--- config.mk ---
export PLATFORM = asap7
export DESIGN_NAME = feature_packer
export DESIGN_NICKNAME = d
export VERILOG_FILES = /design/src/rtl/feature_packer_pkg.sv /design/src/rtl/feature_packer_quantizer.sv /design/src/rtl/feature_packer.sv
export SDC_FILE = /design/constraint.sdc
export NUM_CORES = 1
export LEC_CHECK = 0
export BUFFER_PORTS_ARGS = -buffer_cell BUFx2_ASAP7_75t_R
export CAP_MARGIN = 20
export CELL_PAD_IN_SITES_DETAIL_PLACEMENT = 1
export CELL_PAD_IN_SITES_GLOBAL_PLACEMENT = 1
export CORE_AREA = 0.8 0.8 10.8 20.9
export CORNER = TC
export DETAILED_ROUTE_END_ITERATION = 10
export DIE_AREA = 0 0 11.6 21.7
export PLACE_DENSITY_LB_ADDON = 0.1
export SYNTH_ARGS = -nofsm -noshare
export SYNTH_HDL_FRONTEND = slang
export SYNTH_SLANG_ARGS = --single-unit
--- constraint.sdc ---
# times in ps, capacitances in fF
create_clock -name clk -period 506 [get_ports clk]
set_clock_uncertainty 10 [all_clocks]
set_input_delay 101.2 -clock clk [delete_from_list [all_inputs] [get_ports clk]]
set_output_delay 101.2 -clock clk [all_outputs]
set_load 1 [all_outputs]
--- src/rtl/feature_packer_pkg.sv ---
// Shared types and sizing for the feature_packer front-end.
// Channel count and width fall back to local defaults when const.vh is not included.
`ifndef TOTAL_NUM_CHANNEL
`define TOTAL_NUM_CHANNEL 8
`endif
`ifndef CHANNEL_WIDTH
`define CHANNEL_WIDTH 2
`endif
`ifndef ceilLog2
`define ceilLog2(x) ($clog2(x))
`endif

package feature_packer_pkg;

  localparam int SAMPLE_WIDTH = 16;
  localparam int NUM_CH       = `TOTAL_NUM_CHANNEL;
  localparam int CH_W         = `CHANNEL_WIDTH;
  localparam int FRAME_BITS   = `TOTAL_NUM_CHANNEL * `CHANNEL_WIDTH;
  localparam int CH_CNT_W     = `ceilLog2(`TOTAL_NUM_CHANNEL);

  typedef logic [1:0] level_t;
  typedef logic signed [SAMPLE_WIDTH-1:0] sample_t;

  typedef enum logic [1:0] {
    EMPTY   = 2'd0,
    FILLING = 2'd1,
    FULL    = 2'd2
  } buf_state_e;

  // Element NUM_CH-1 sits in the MSBs, so channel k is stored at element NUM_CH-1-k.
  typedef logic [NUM_CH-1:0][CH_W-1:0] frame_t;

endpackage

--- src/rtl/feature_packer_quantizer.sv ---
// Combinational 2-bit quantizer: counts how many thresholds the sample reaches.
module sample_quantizer
  import feature_packer_pkg::*;
#(
  parameter int SAMPLE_WIDTH = 16
) (
  input  logic signed [SAMPLE_WIDTH-1:0] sample,
  input  logic signed [SAMPLE_WIDTH-1:0] th0,
  input  logic signed [SAMPLE_WIDTH-1:0] th1,
  input  logic signed [SAMPLE_WIDTH-1:0] th2,
  output level_t                         level
);

  logic ge0;
  logic ge1;
  logic ge2;

  // Summing the compare bits works for any threshold ordering and never exceeds 3.
  assign ge0   = (sample >= th0);
  assign ge1   = (sample >= th1);
  assign ge2   = (sample >= th2);
  assign level = level_t'(ge0) + level_t'(ge1) + level_t'(ge2);

endmodule

--- src/rtl/feature_packer.sv ---
// Quantizes raw samples and packs them into ping-pong frame buffers for hdc_sensor_fusion.
// Optional frame alignment checking is enabled by defining FEATURE_PACKER_FRAME_CHECK_EN.
module feature_packer
  import feature_packer_pkg::*;
#(
  parameter int SAMPLE_WIDTH = 16
) (
  input  logic                           clk,
  input  logic                           rst,
  input  logic                           s_valid,
  output logic                           s_ready,
  input  logic signed [SAMPLE_WIDTH-1:0] s_sample,
  input  logic                           s_sof,
  input  logic signed [SAMPLE_WIDTH-1:0] th0,
  input  logic signed [SAMPLE_WIDTH-1:0] th1,
  input  logic signed [SAMPLE_WIDTH-1:0] th2,
  output logic                           fin_valid,
  input  logic                           fin_ready,
  output logic [FRAME_BITS-1:0]          features_top,
  output logic                           frame_err
);

  localparam logic [CH_CNT_W-1:0] LAST_CH = CH_CNT_W'(NUM_CH - 1);

  buf_state_e            buf_state [2];
  frame_t                buf_data  [2];
  logic                  wr_sel;
  logic                  rd_sel;
  logic [CH_CNT_W-1:0]   ch_cnt;

  level_t                level;
  logic                  accept;
  logic                  fin_hs;
  logic                  restart;
  logic                  drop;
  logic                  store;
  logic                  last;
  logic [CH_CNT_W-1:0]   idx;
  logic [CH_CNT_W-1:0]   slot;

  sample_quantizer #(
    .SAMPLE_WIDTH(SAMPLE_WIDTH)
  ) u_quantizer (
    .sample(s_sample),
    .th0   (th0),
    .th1   (th1),
    .th2   (th2),
    .level (level)
  );

  assign s_ready      = (buf_state[wr_sel] != FULL);
  assign fin_valid    = (buf_state[rd_sel] == FULL);
  assign features_top = buf_data[rd_sel];

  assign accept = s_valid && s_ready;
  assign fin_hs = fin_valid && fin_ready;

`ifdef FEATURE_PACKER_FRAME_CHECK_EN
  assign restart = s_sof && (ch_cnt != '0);
  assign drop    = !s_sof && (ch_cnt == '0);

  always_ff @(posedge clk or posedge rst) begin
    if (rst) begin
      frame_err <= 1'b0;
    end else begin
      frame_err <= accept && (restart || drop);
    end
  end
`else
  logic unused_sof;

  assign unused_sof = s_sof;
  assign restart    = 1'b0;
  assign drop       = 1'b0;
  assign frame_err  = 1'b0;
`endif

  // A restarting sof sample becomes channel 0 of the current buffer; stale slots get overwritten.
  assign idx   = restart ? '0 : ch_cnt;
  assign store = accept && !drop;
  assign last  = (idx == LAST_CH);
  assign slot  = LAST_CH - idx;

  // Fill and drain never touch the same buffer: fill needs it not FULL, drain needs it FULL.
  always_ff @(posedge clk or posedge rst) begin
    if (rst) begin
      for (int b = 0; b < 2; b++) begin
        buf_state[b] <= EMPTY;
        buf_data[b]  <= '0;
      end
      wr_sel <= 1'b0;
      rd_sel <= 1'b0;
      ch_cnt <= '0;
    end else begin
      if (fin_hs) begin
        buf_state[rd_sel] <= EMPTY;
        rd_sel            <= ~rd_sel;
      end
      if (store) begin
        buf_data[wr_sel][slot] <= level;
        if (last) begin
          buf_state[wr_sel] <= FULL;
          wr_sel            <= ~wr_sel;
          ch_cnt            <= '0;
        end else begin
          buf_state[wr_sel] <= FILLING;
          ch_cnt            <= idx + 1'b1;
        end
      end
    end
  end

endmodule

======== After elaboration in Yosys (flattened, before gate mapping) ========
Index checks and enable logic that the tools add are counted.
operators by class
  equality and inequality tests ........... 3
  shifts and indexed selects .............. 0
  divide/modulo/power cells ............... 0
  $lt $le $gt $ge ......................... 9
  reduce and logical (&&, ||, !) cells .... 6
  bitwise logic cells ..................... 12
  add/sub/neg operators ................... 4
  multiply operators ...................... 0
  multiplexer cells ....................... 22
operators with widths
  cell                                                 count
  two-way mux 16 bit                                   4
  >= comparator 16 bit                                 3
  bitwise mux 32 bit                                   1
  two-way mux 2 bit                                    9
  demux 16 bit (select 1 bit)                          1
  two-way mux 4 bit                                    3
  demux 2 bit (select 3 bit)                           1
  logical AND 1 bit                                    5
  AND 2 bit                                            2
  AND 4 bit                                            1
  demux 2 bit (select 1 bit)                           2
  >= comparator 2 bit, second input constant           2
  < comparator 2 x 1 -> 1 bit, second input constant   2
  < comparator 3 x 4 -> 1 bit, second input constant   1
  inverter 1 -> 2 bit                                  2
  inverter 2 bit                                       2
  inverter 4 bit                                       1
  bitwise OR 2 bit                                     2
  adder 3 x 1 -> 3 bit, second input constant          1
  == test 3 bit, second input constant                 1
  >= comparator 3 x 1 -> 1 bit, second input constant  1
  two-way mux 3 bit                                    1
  subtractor 3 bit, first input constant               1
  adder 1 x 1 -> 2 bit                                 1
  5 further kinds                                      6
storage, ports and cells
  latch bits .............................. 0
  bits in read-only memories .............. 0
  RAM bits ................................ 0
  flip-flop bits (word level) ............. 41
  word-level logic and storage cells ...... 77
  output and inout bits ................... 19
  memories kept ........................... 0
  input port bits ......................... 69

======== Longest topological paths before layout ========
Gate-level depths: netlist of run 1.
  depth after elaboration ................. 11
  mapped depth ............................ 10
  depth with buffers taken out ............ 8

======== Cells and area by module ========
A second synthesis of run 1 with hierarchy kept.
unflattened totals
  cell total of the unflattened synthesis .. 400
  area total of the unflattened synthesis .. 49.353 µm²
modules (own cells, without submodules)
  module            times used  area each (µm²)  cells each  sequential area each (µm²)
  feature_packer    1           33.855           250         15.542
  sample_quantizer  1           15.499           150         0.000

======== Least setup slack after synthesis of run 1 ========
No wires, ideal clock.
  path type ............................... input port to flip-flop
  start ................................... in s_sample[13]
  end ..................................... reg buf_data[0] (netlist name)
  buffers on the path ..................... 2
  stages .................................. 10
  setup time .............................. 25.2 ps
  path slack .............................. -2.0 ps
  arrival time ............................ 472.8 ps
  data required time ...................... 470.8 ps
  cells stage by stage .................... BUFx6f -> XNOR2x1 -> OA211x2 -> OA211x2 -> OA211x2 -> AO221x2 -> FAx1 -> BUFx2 -> AND3x1 -> AOI21x1
on the way
  word-level cells in the longest chain between the ends .. 4
  elaborated cells on any way between the ends .. 6
  classes of those cells .................. add/sub (2); order compare (3); mux (1)
RTL lines
  what                                            RTL line                                                        text
  from (decl)                                     feature_packer.sv:12                                            input logic signed [SAMPLE_WIDTH-1:0] s_sample,
  >= comparator 16 bit, on equally long branches  feature_packer_quantizer.sv:19, feature_packer_quantizer.sv:20
  adder 1 x 1 -> 2 bit                            feature_packer_quantizer.sv:22                                  assign level = level_t'(ge0) + level_t'(ge1) + level_t'(ge2);
  adder 2 x 1 -> 2 bit *                          feature_packer_quantizer.sv:22
  bitwise mux 32 bit *                            feature_packer.sv:100                                           buf_data[wr_sel][slot] <= level;
  to (signal, indexed assignment)                 feature_packer.sv:100
  to (decl)                                       feature_packer.sv:26                                            frame_t buf_data [2];
Every way passes the cells marked *; elsewhere a longest branch is shown, timed or not.
A chain may end at the register's enable or synchronous reset.

======== Worst setup path after layout of run 1 ========
  start ................................... in s_sample[14]
  end ..................................... reg buf_data[8] (netlist name)
The elaborated chain is that of the path after synthesis.

==> results of run 1 <==
==> metal layers <==
metal  track usage (%)  routed length, um
M4               1.506                 57
M3               12.44                594
M2               11.49                440
M5               1.772                 49
M7                   0                  0
M6                   0                  0
==> cells in the final DEF (no fill, tap or decap), types with 6 or more instances in the layout <==
cell	instances
BUFx2	85
AOI21x1	51
INVx1	48
DFFASRHQNx1	41
TIEHIx1	41
AND3x1	38
AND2x2	33
XNOR2x2	28
NAND2x1	21
MAJx2	12
OA211x2	11
NOR2x1	8
OA21x2	7
AO21x1	6
==> flip-flops by register name (all words and copies together) (netlist names) <==
name,cells
buf_data,32
wr_sel,1
ch_cnt,3
rd_sel,1
buf_state,4
==> worst max-delay path by stage <==
stage / slack (ps) / to / startpoint
floorplan: 0.1 / buf_data[0]$_DFFE_PP0P_ / s_sample[13]
global placement: 43 / buf_data[0]$_DFFE_PP0P_ / s_sample[14]
detailed placement: 41 / buf_data[0]$_DFFE_PP0P_ / s_sample[14]
CTS: 107 / buf_data[4]$_DFFE_PP0P_ / s_sample[14]
global route: 95 / buf_data[24]$_DFFE_PP0P_ / s_sample[14]
finish: 108 / buf_data[8]$_DFFE_PP0P_ / s_sample[14]
==> power groups by stage <==
stage	Sequential (uW)	Clock, uW	Combinational, uW
2_1_floorplan	205	0	208
3_3_place_gp	210	0	266
3_5_place_dp	211	0	268
4_1_cts	207	74.0	268
5_1_grt	210	77.1	281
6_report	206	71.8	261
==> cells by family after synthesis <==
| logic type | share of synthesized area (%) |
|---|---|
| XOR/XNOR | 10.25 |
| adder cells (fa/ha/maj) | 3.647 |
| AO/OA/AOI/OAI | 25.77 |
| other | 0.1794 |
| flip-flops | 31.87 |
| AND/OR/NAND/NOR | 20.45 |
| buffers and inverters | 7.833 |
==> final cells by class <==
class,instances,area share (%)
Multi-Input combinational cell,258,48.21
Sequential cell,41,25.56
Timing Repair Buffer,90,10.91
Tap cell,148,7.097
Inverter,48,3.452
Tie cell,42,3.021
Clock buffer,8,1.750
==> critical path, cell delays in order <==
cell     delay [ps]
BUFx2            28
XNOR2x1          25
OA211x2          38
OA211x2          39
OA211x2          38
AO221x2          38
FAx1             39
BUFx3            37
AND3x1           26
AOI21x1          12
==> metrics by stage <==
stage | worst slack [ps] | std cells | utilization, % | cell area (um2) | hold slack (ps)
final | 107.7 | 635 | 30.47 | 60.81 | 45.75
after detailed placement | 40.99 | 627 | 29.93 | 59.75 | 47.24
after CTS | 107.4 | 635 | 30.47 | 60.81 | 46.42
after global routing | 94.51 | 635 | 30.47 | 60.81 | 48.45
after global placement | 43.44 | 627 | 29.93 | 59.75 | 46.56
after floorplan | 0.1348 | 410 | - | 50.52 | 44.75
==> results.ini, run 1 <==
[run_status]
outcome=complete, no violations

[setup_path]
crit_fanout=16
r2r_end=wr_sel$_DFFE_PP0P_
startpoint_type=input port
r2r-start=wr_sel$_DFFE_PP0P_
critPathArrivalTime_ps=426
crit_required_ps=534
crit_type=input port to flip-flop
end_kind=flip-flop
r2r_cells=5
r2r_slack_ps=222

[min_path]
hp-class=flip-flop to flip-flop
min_from=buf_data[18]$_DFFE_PP0P_
holdPathStages=1
min_to=buf_data[18]$_DFFE_PP0P_

[power]
p_clk_share_pct=13.3
p_int_uw=327.5
seqPwrFrac_pct=38.2
switching_share_pct=39.24
ir_worst_vdd_mv=2.488
p_leak_uw=0.04094
pwr_density_cell_mw_per_mm2=8864
p_comb_share_pct=48.5
power_uw=539.0
net-switching-power_uw=211.5

[synth]
yosysMostFrequentCell=AOI21x1
ys_seq_area_share_pct=31.87
syn-instance-count=370
yosys_warnings=1
ys.flop_type=DFFASRHQNx1
yosysUniqueCellTypes=35
yosys.area.top_type=DFFASRHQNx1
avgSynthCellArea_um2=0.1318
synth-seq-cells=41
async_flop_share_pct=100.0
synthTopCellsByArea=DFFASRHQNx1 32%, AOI21x1 12%, XNOR2x2 9.2%
syn_area_um2=48.77
synth_top_area_share_pct=31.87
ys_top_cells_by_count=51 x AOI21x1, 48 x INVx1, 41 x DFFASRHQNx1

[timing]
tightest_slew_ps=181.2
slew_headroom_pct=43.38
fmax_mhz=2511
setup_violations=0
hold_violations=0
setup_tns_ps=0
drv_slew=0
post-route-period-util_pct=78.72
rsz0062_at_grt=false
min_period_ps=398.3

[clock_network]
cts.clk_slew.worst_paths_ps=24
root_buffer=BUFx4
clk_latency_ps=57
cts_tree=done
cts_buffers=5
cts_resized=0
postCtsHoldBufs=0
clock_path_buffers=2
clock-sinks=41
post-cts-setup-buffers=0
htree_num_levels=2

[route]
first_pass_iters=2
wl_per_cell_um=1.797
finalWirelength_mm=1.141
drt_iter0_drc=34
drc=0
num_vias=3523
via_per_inst=5.548
antenna_left=0

[final_layout]
syn2layout_area_growth_pct=24.69
fillCellCount=1172
multiInputGateArea_um2=29.32
antenna_cells=0
layout-drive-gt1-share_pct=41.27
seqCellArea_um2=15.54
nets=556

[placed_design]
gp_congestion=0.5337
hpwl_um=915.1
portBuffers=85

[floorplan]
die_height_um=21.70
dieArea_um2=251.7
core_area_um2=199.6
fp.dieW_um=11.60
start_util_pct=24.43
rows=74
ios=88

[grt]
grt_pass1_wl_mm=1.825
grt_max_degree=22
grt.overflow.total=0
gr-usage-all-layers_pct=5.635
grt_pass1_vias=3728

[job]
drv_cap=0

Note: power is estimated with default switching activity, not from simulation.
==> inputs of run 2 (changes only) <==
==> constraint.sdc (replaced) <==
# times in ps, capacitances in fF
create_clock -name clk -period 410 [get_ports clk]
set_clock_uncertainty 10 [all_clocks]
set_input_delay 82 -clock clk [delete_from_list [all_inputs] [get_ports clk]]
set_output_delay 82 -clock clk [all_outputs]
set_load 1 [all_outputs]
==> results.ini, run 2 (synthesized netlist as in run 1, its figures left out) <==
[setup_path]
startpoint_type=input port
crit_slowest_cell=FAx1
crit_type=input port to flip-flop
critPathArrivalTime_ps=407
critPathMaxStageDelay_ps=53
crit_required_ps=439
cp_top_family=compound AO/OA/AOI/OAI gates
end_kind=flip-flop
crit_buf_inv=2
crit_fanout=16
crit_chain=BUFx2 > XNOR2x2 > OA211x2 > AO22x1 > AO221x1 > AO32x1 > FAx1 > BUFx6f > AND3x1 > AOI21x1

[power]
p_int_uw=395.8
p_leak_uw=0.04282
ir_worst_vdd_mv=3.021
p_clk_share_pct=11.1
pwr_density_cell_mw_per_mm2=10570
seqPwrFrac_pct=38.7
switching_share_pct=39.87
p_comb_share_pct=50.2
net-switching-power_uw=262.4
power_uw=658.3

[floorplan]
die_height_um=21.70
start_util_pct=24.43
core_area_um2=199.6
ios=88
dieArea_um2=251.7
fp.dieW_um=11.60
rows=74

[placed_design]
portBuffers=85
gp_congestion=0.5323
place_ws_ps=-36.62
placed_cells=642
hpwl_um=920.7

[timing]
fmax_mhz=2642
post-route-period-util_pct=92.33
tightest_slew_ps=144.6
setup_ws_ps=31.43
drv_slew=0
hold_slack_ps=43.33
min_period_ps=378.6
slew_headroom_pct=54.80
rsz0062_at_grt=false
hold_violations=0
setup_violations=0

[grt]
gr-usage-all-layers_pct=5.683
grt.overflow.total=0
grt_max_degree=42
grt_pass1_vias=3877
grt_pass1_wl_mm=1.861

[route]
drc=0
finalWirelength_mm=1.141
via_per_inst=5.575
wl_per_cell_um=1.755
num_vias=3624
first_pass_iters=2
drt_iter0_drc=61
antenna_left=0

[final_layout]
final_core_util_pct=31.21
nets=571
syn2layout_area_growth_pct=27.74
layout-drive-gt1-share_pct=43.03
largest_registers=buf_data: 32 flops, buf_state: 4 flops, ch_cnt: 3 flops
final_common_cell=BUFx2
largest_reg_flops=32
layout_common_cells=86 x BUFx2, 51 x AOI21x1, 48 x INVx1
stdcell_count=650
regMostFlops=buf_data
antenna_cells=0

[clock_network]
clock_path_buffers=2
cts.clk_slew.worst_paths_ps=23
cts_tree=done
postCtsHoldBufs=0
htree_num_levels=2
root_buffer=BUFx4
clock-sinks=41
post-cts-setup-buffers=0
cts_resized=0
cts_buffers=5
clk_latency_ps=56

[run_status]
outcome=complete, no violations

[min_path]
hp-class=input port to flip-flop

[job]
drv_cap=0

[run 2: power groups by stage]
stage	Sequential (uW)	Clock [uW]	Combinational, uW
2_1_floorplan	253	0	258
3_3_place_gp	260	0	337
3_5_place_dp	260	0	337
4_1_cts	256	75.0	337
5_1_grt	260	79.2	355
6_report	255	73.2	330
[run 2: final cells by class]
cell class	count	area, um2
timing repair buffer	105	8.354
tap	148	4.316
inverter	48	2.100
multi-input combinational	258	29.32
clock inverter	1	0.07290
fill	1175	137.3
tie	42	1.837
clock buffer	7	0.7582
sequential	41	15.54
[run 2: per-stage QoR]
stage               setup TNS [ps]  instance area, um2
finish                           0               62.30
global route                     0               62.30
CTS                              0               62.30
detailed placement          -540.7               61.47
global placement            -480.4               61.47
floorplan                   -828.9               50.87
[run 2: final timing paths]
path / slack [ps] / endpoint / startpoint / cells past startpoint
max in group asynchronous: 297 / rd_sel$_DFFE_PP0P_ / rst / 3
worst min-delay path: 43 / rd_sel$_DFFE_PP0P_ / fin_ready / 3
min in group asynchronous: 50 / buf_data[9]$_DFFE_PP0P_ / rst / 3
worst max register to register: 127 / wr_sel$_DFFE_PP0P_ / wr_sel$_DFFE_PP0P_ / 5
worst min register to register: 46 / buf_data[24]$_DFFE_PP0P_ / buf_data[24]$_DFFE_PP0P_ / 1
worst max-delay path: 31 / buf_data[20]$_DFFE_PP0P_ / s_sample[10] / 10
[run 2: worst reg2reg max path: stages (launching register included)]
cell	delay, ps
DFFASRHQNx1	69
INVx1	19
OA211x2	45
AND2x2	40
NAND2x1	45
AO32x1	39
[run 2: per-layer routing]
| layer | wire length (um) | share of wire (%) | vias up | track usage, % |
|---|---|---|---|---|
| M1 | - | - | 1461 | - |
| M2 | 440 | 39 | 1984 | 12.09 |
| M3 | 601 | 53 | 129 | 12.41 |
| M4 | 58 | 5.1 | 50 | 1.443 |
| M5 | 41 | 3.6 | 0 | 1.506 |
| M6 | 0 | 0 | 0 | 0 |
| M7 | 0 | 0 | - | 0 |
==> inputs of run 3 (changes only) <==
--- a/config.mk
+++ b/config.mk
@@ -14,6 +14,7 @@
 export DETAILED_ROUTE_END_ITERATION = 10
 export DIE_AREA = 0 0 11.6 21.7
 export PLACE_DENSITY_LB_ADDON = 0.1
+export REMOVE_ABC_BUFFERS = 1
 export SYNTH_ARGS = -nofsm -noshare
 export SYNTH_HDL_FRONTEND = slang
 export SYNTH_SLANG_ARGS = --single-unit
==> results.ini, run 3 (synthesized netlist as in run 1, its figures left out) <==
[timing]
fmax_mhz=2679
post-route-period-util_pct=91.04
setup_violations=0
drv_slew=0
hold_slack_ps=40.44
hold_violations=0
rsz0062_at_grt=false
slew_headroom_pct=58.93
tightest_slew_ps=131.4
min_period_ps=373.2

[route]
drt_iter0_drc=46
via_per_inst=5.495
antenna_left=0
highest_layer=M5
drc=0
wl_m2_um=458
wl_m4_um=74
m3_length_um=585
first_pass_iters=3
wl_per_cell_um=1.742
finalWirelength_mm=1.162
num_vias=3665

[setup_path]
startpoint_type=input port
crit_fanout=16
r2r_slack_ps=129
crit_type=input port to flip-flop
end_kind=flip-flop
critPathArrivalTime_ps=401
crit_top_cell=OA211x2
crit_chain=BUFx2 > XNOR2x2 > OA211x2 > OA211x2 > AO211x2 > AO221x2 > FAx1 > BUFx3 > AND3x1 > AOI21x1
crit_required_ps=438
crit_slowest_cell=FAx1
cp_top_family=compound AO/OA/AOI/OAI gates
crit_buf_inv=2
critPathMaxStageDelay_ps=46

[final_layout]
stdcell_count=667
syn2layout_area_growth_pct=30.08
regMostFlops=buf_data
multiInputGateArea_um2=29.32
nets=588
largest_reg_flops=32
seqCellArea_um2=15.54
fillCellCount=1213
largest_registers=buf_data: 32 flops, buf_state: 4 flops, ch_cnt: 3 flops
antenna_cells=0
layout_common_cells=86 x BUFx2, 51 x AOI21x1, 48 x INVx1
layout-drive-gt1-share_pct=44.89
final_common_cell=BUFx2

[floorplan]
ios=88
fp.dieW_um=11.60
core_area_um2=199.6
rows=74
dieArea_um2=251.7
die_height_um=21.70
start_util_pct=24.43

[clock_network]
clk_latency_ps=57
cts_tree=done
cts_buffers=5
htree_num_levels=2
postCtsHoldBufs=0
post-cts-setup-buffers=0
cts_resized=0
clock-sinks=41
cts.clk_slew.worst_paths_ps=25
root_buffer=BUFx4
clock_path_buffers=2

[placed_design]
gp_congestion=0.5342
hpwl_um=961.2
portBuffers=85
placed_cells=659

[power]
p_leak_uw=0.04398
power_uw=658.3
ir_worst_vdd_mv=2.719
pwr_density_cell_mw_per_mm2=10380

[run_status]
outcome=complete, no violations

[grt]
grt.overflow.total=0
gr-usage-all-layers_pct=5.802
grt_pass1_wl_mm=1.892
grt_pass1_vias=3837
grt_max_degree=42

[min_path]
hp-class=input port to flip-flop

[job]
drv_cap=0

-- run 3: changes by cell type in the layout (fill, tap and decap cells not counted) --
cell	change
BUFx3	+23
BUFx6f	-6
-- run 3: worst paths after layout --
| path | start | endpoint | cells after the start |
|---|---|---|---|
| max reg2reg | wr_sel$_DFFE_PP0P_ | wr_sel$_DFFE_PP0P_ | 5 |
| min in group asynchronous | rst | buf_data[25]$_DFFE_PP0P_ | 3 |
| max in group asynchronous | rst | buf_data[23]$_DFFE_PP0P_ | 3 |
| max | s_sample[4] | buf_data[22]$_DFFE_PP0P_ | 10 |
| min | fin_ready | rd_sel$_DFFE_PP0P_ | 3 |
| min reg2reg | buf_data[20]$_DFFE_PP0P_ | buf_data[20]$_DFFE_PP0P_ | 1 |
-- run 3: worst reg2reg max path, stage by stage (launching register included) --
cell and delay (ps):
DFFASRHQNx1 70, INVx1 19, OA211x2 45, AND2x2 41
NAND2x1 44, AO32x1 38
-- run 3: final cells by class --
class	instances	share of cell area, %
Clock buffer	7	1.195
Multi-Input combinational cell	258	46.22
Tap cell	148	6.803
Clock inverter	1	0.1149
Timing Repair Buffer	122	14.96
Inverter	48	3.310
Sequential cell	41	24.50
Tie cell	42	2.896
-- run 3: report_power, final --
group	internal [uW]	leakage, uW	switching [uW]
logic	157	0.0352	173
registers	205	0.00778	50.0
clock network	33.6	0.000981	39.7
-- run 3: metal layers --
metal / GRT usage, % / up-vias
M1: - / 1496
M2: 12.61 / 1991
M3: 12.06 / 132
M4: 1.919 / 46
M5: 1.631 / 0
M6: 0 / 0
M7: 0 / -
-- run 3: through the flow --
step | util (%) | setup slack (ps) | cell area (um2) | TNS, ps
after floorplan | - | -131.4 | 48.80 | -2172
after detailed placement | 31.37 | -34.07 | 62.61 | -487.3
after CTS | 31.78 | 33.48 | 63.44 | 0
after global routing | 31.78 | 29.14 | 63.44 | 0
after global placement | 31.37 | -31.98 | 62.61 | -443.1
final | 31.78 | 36.75 | 63.44 | 0
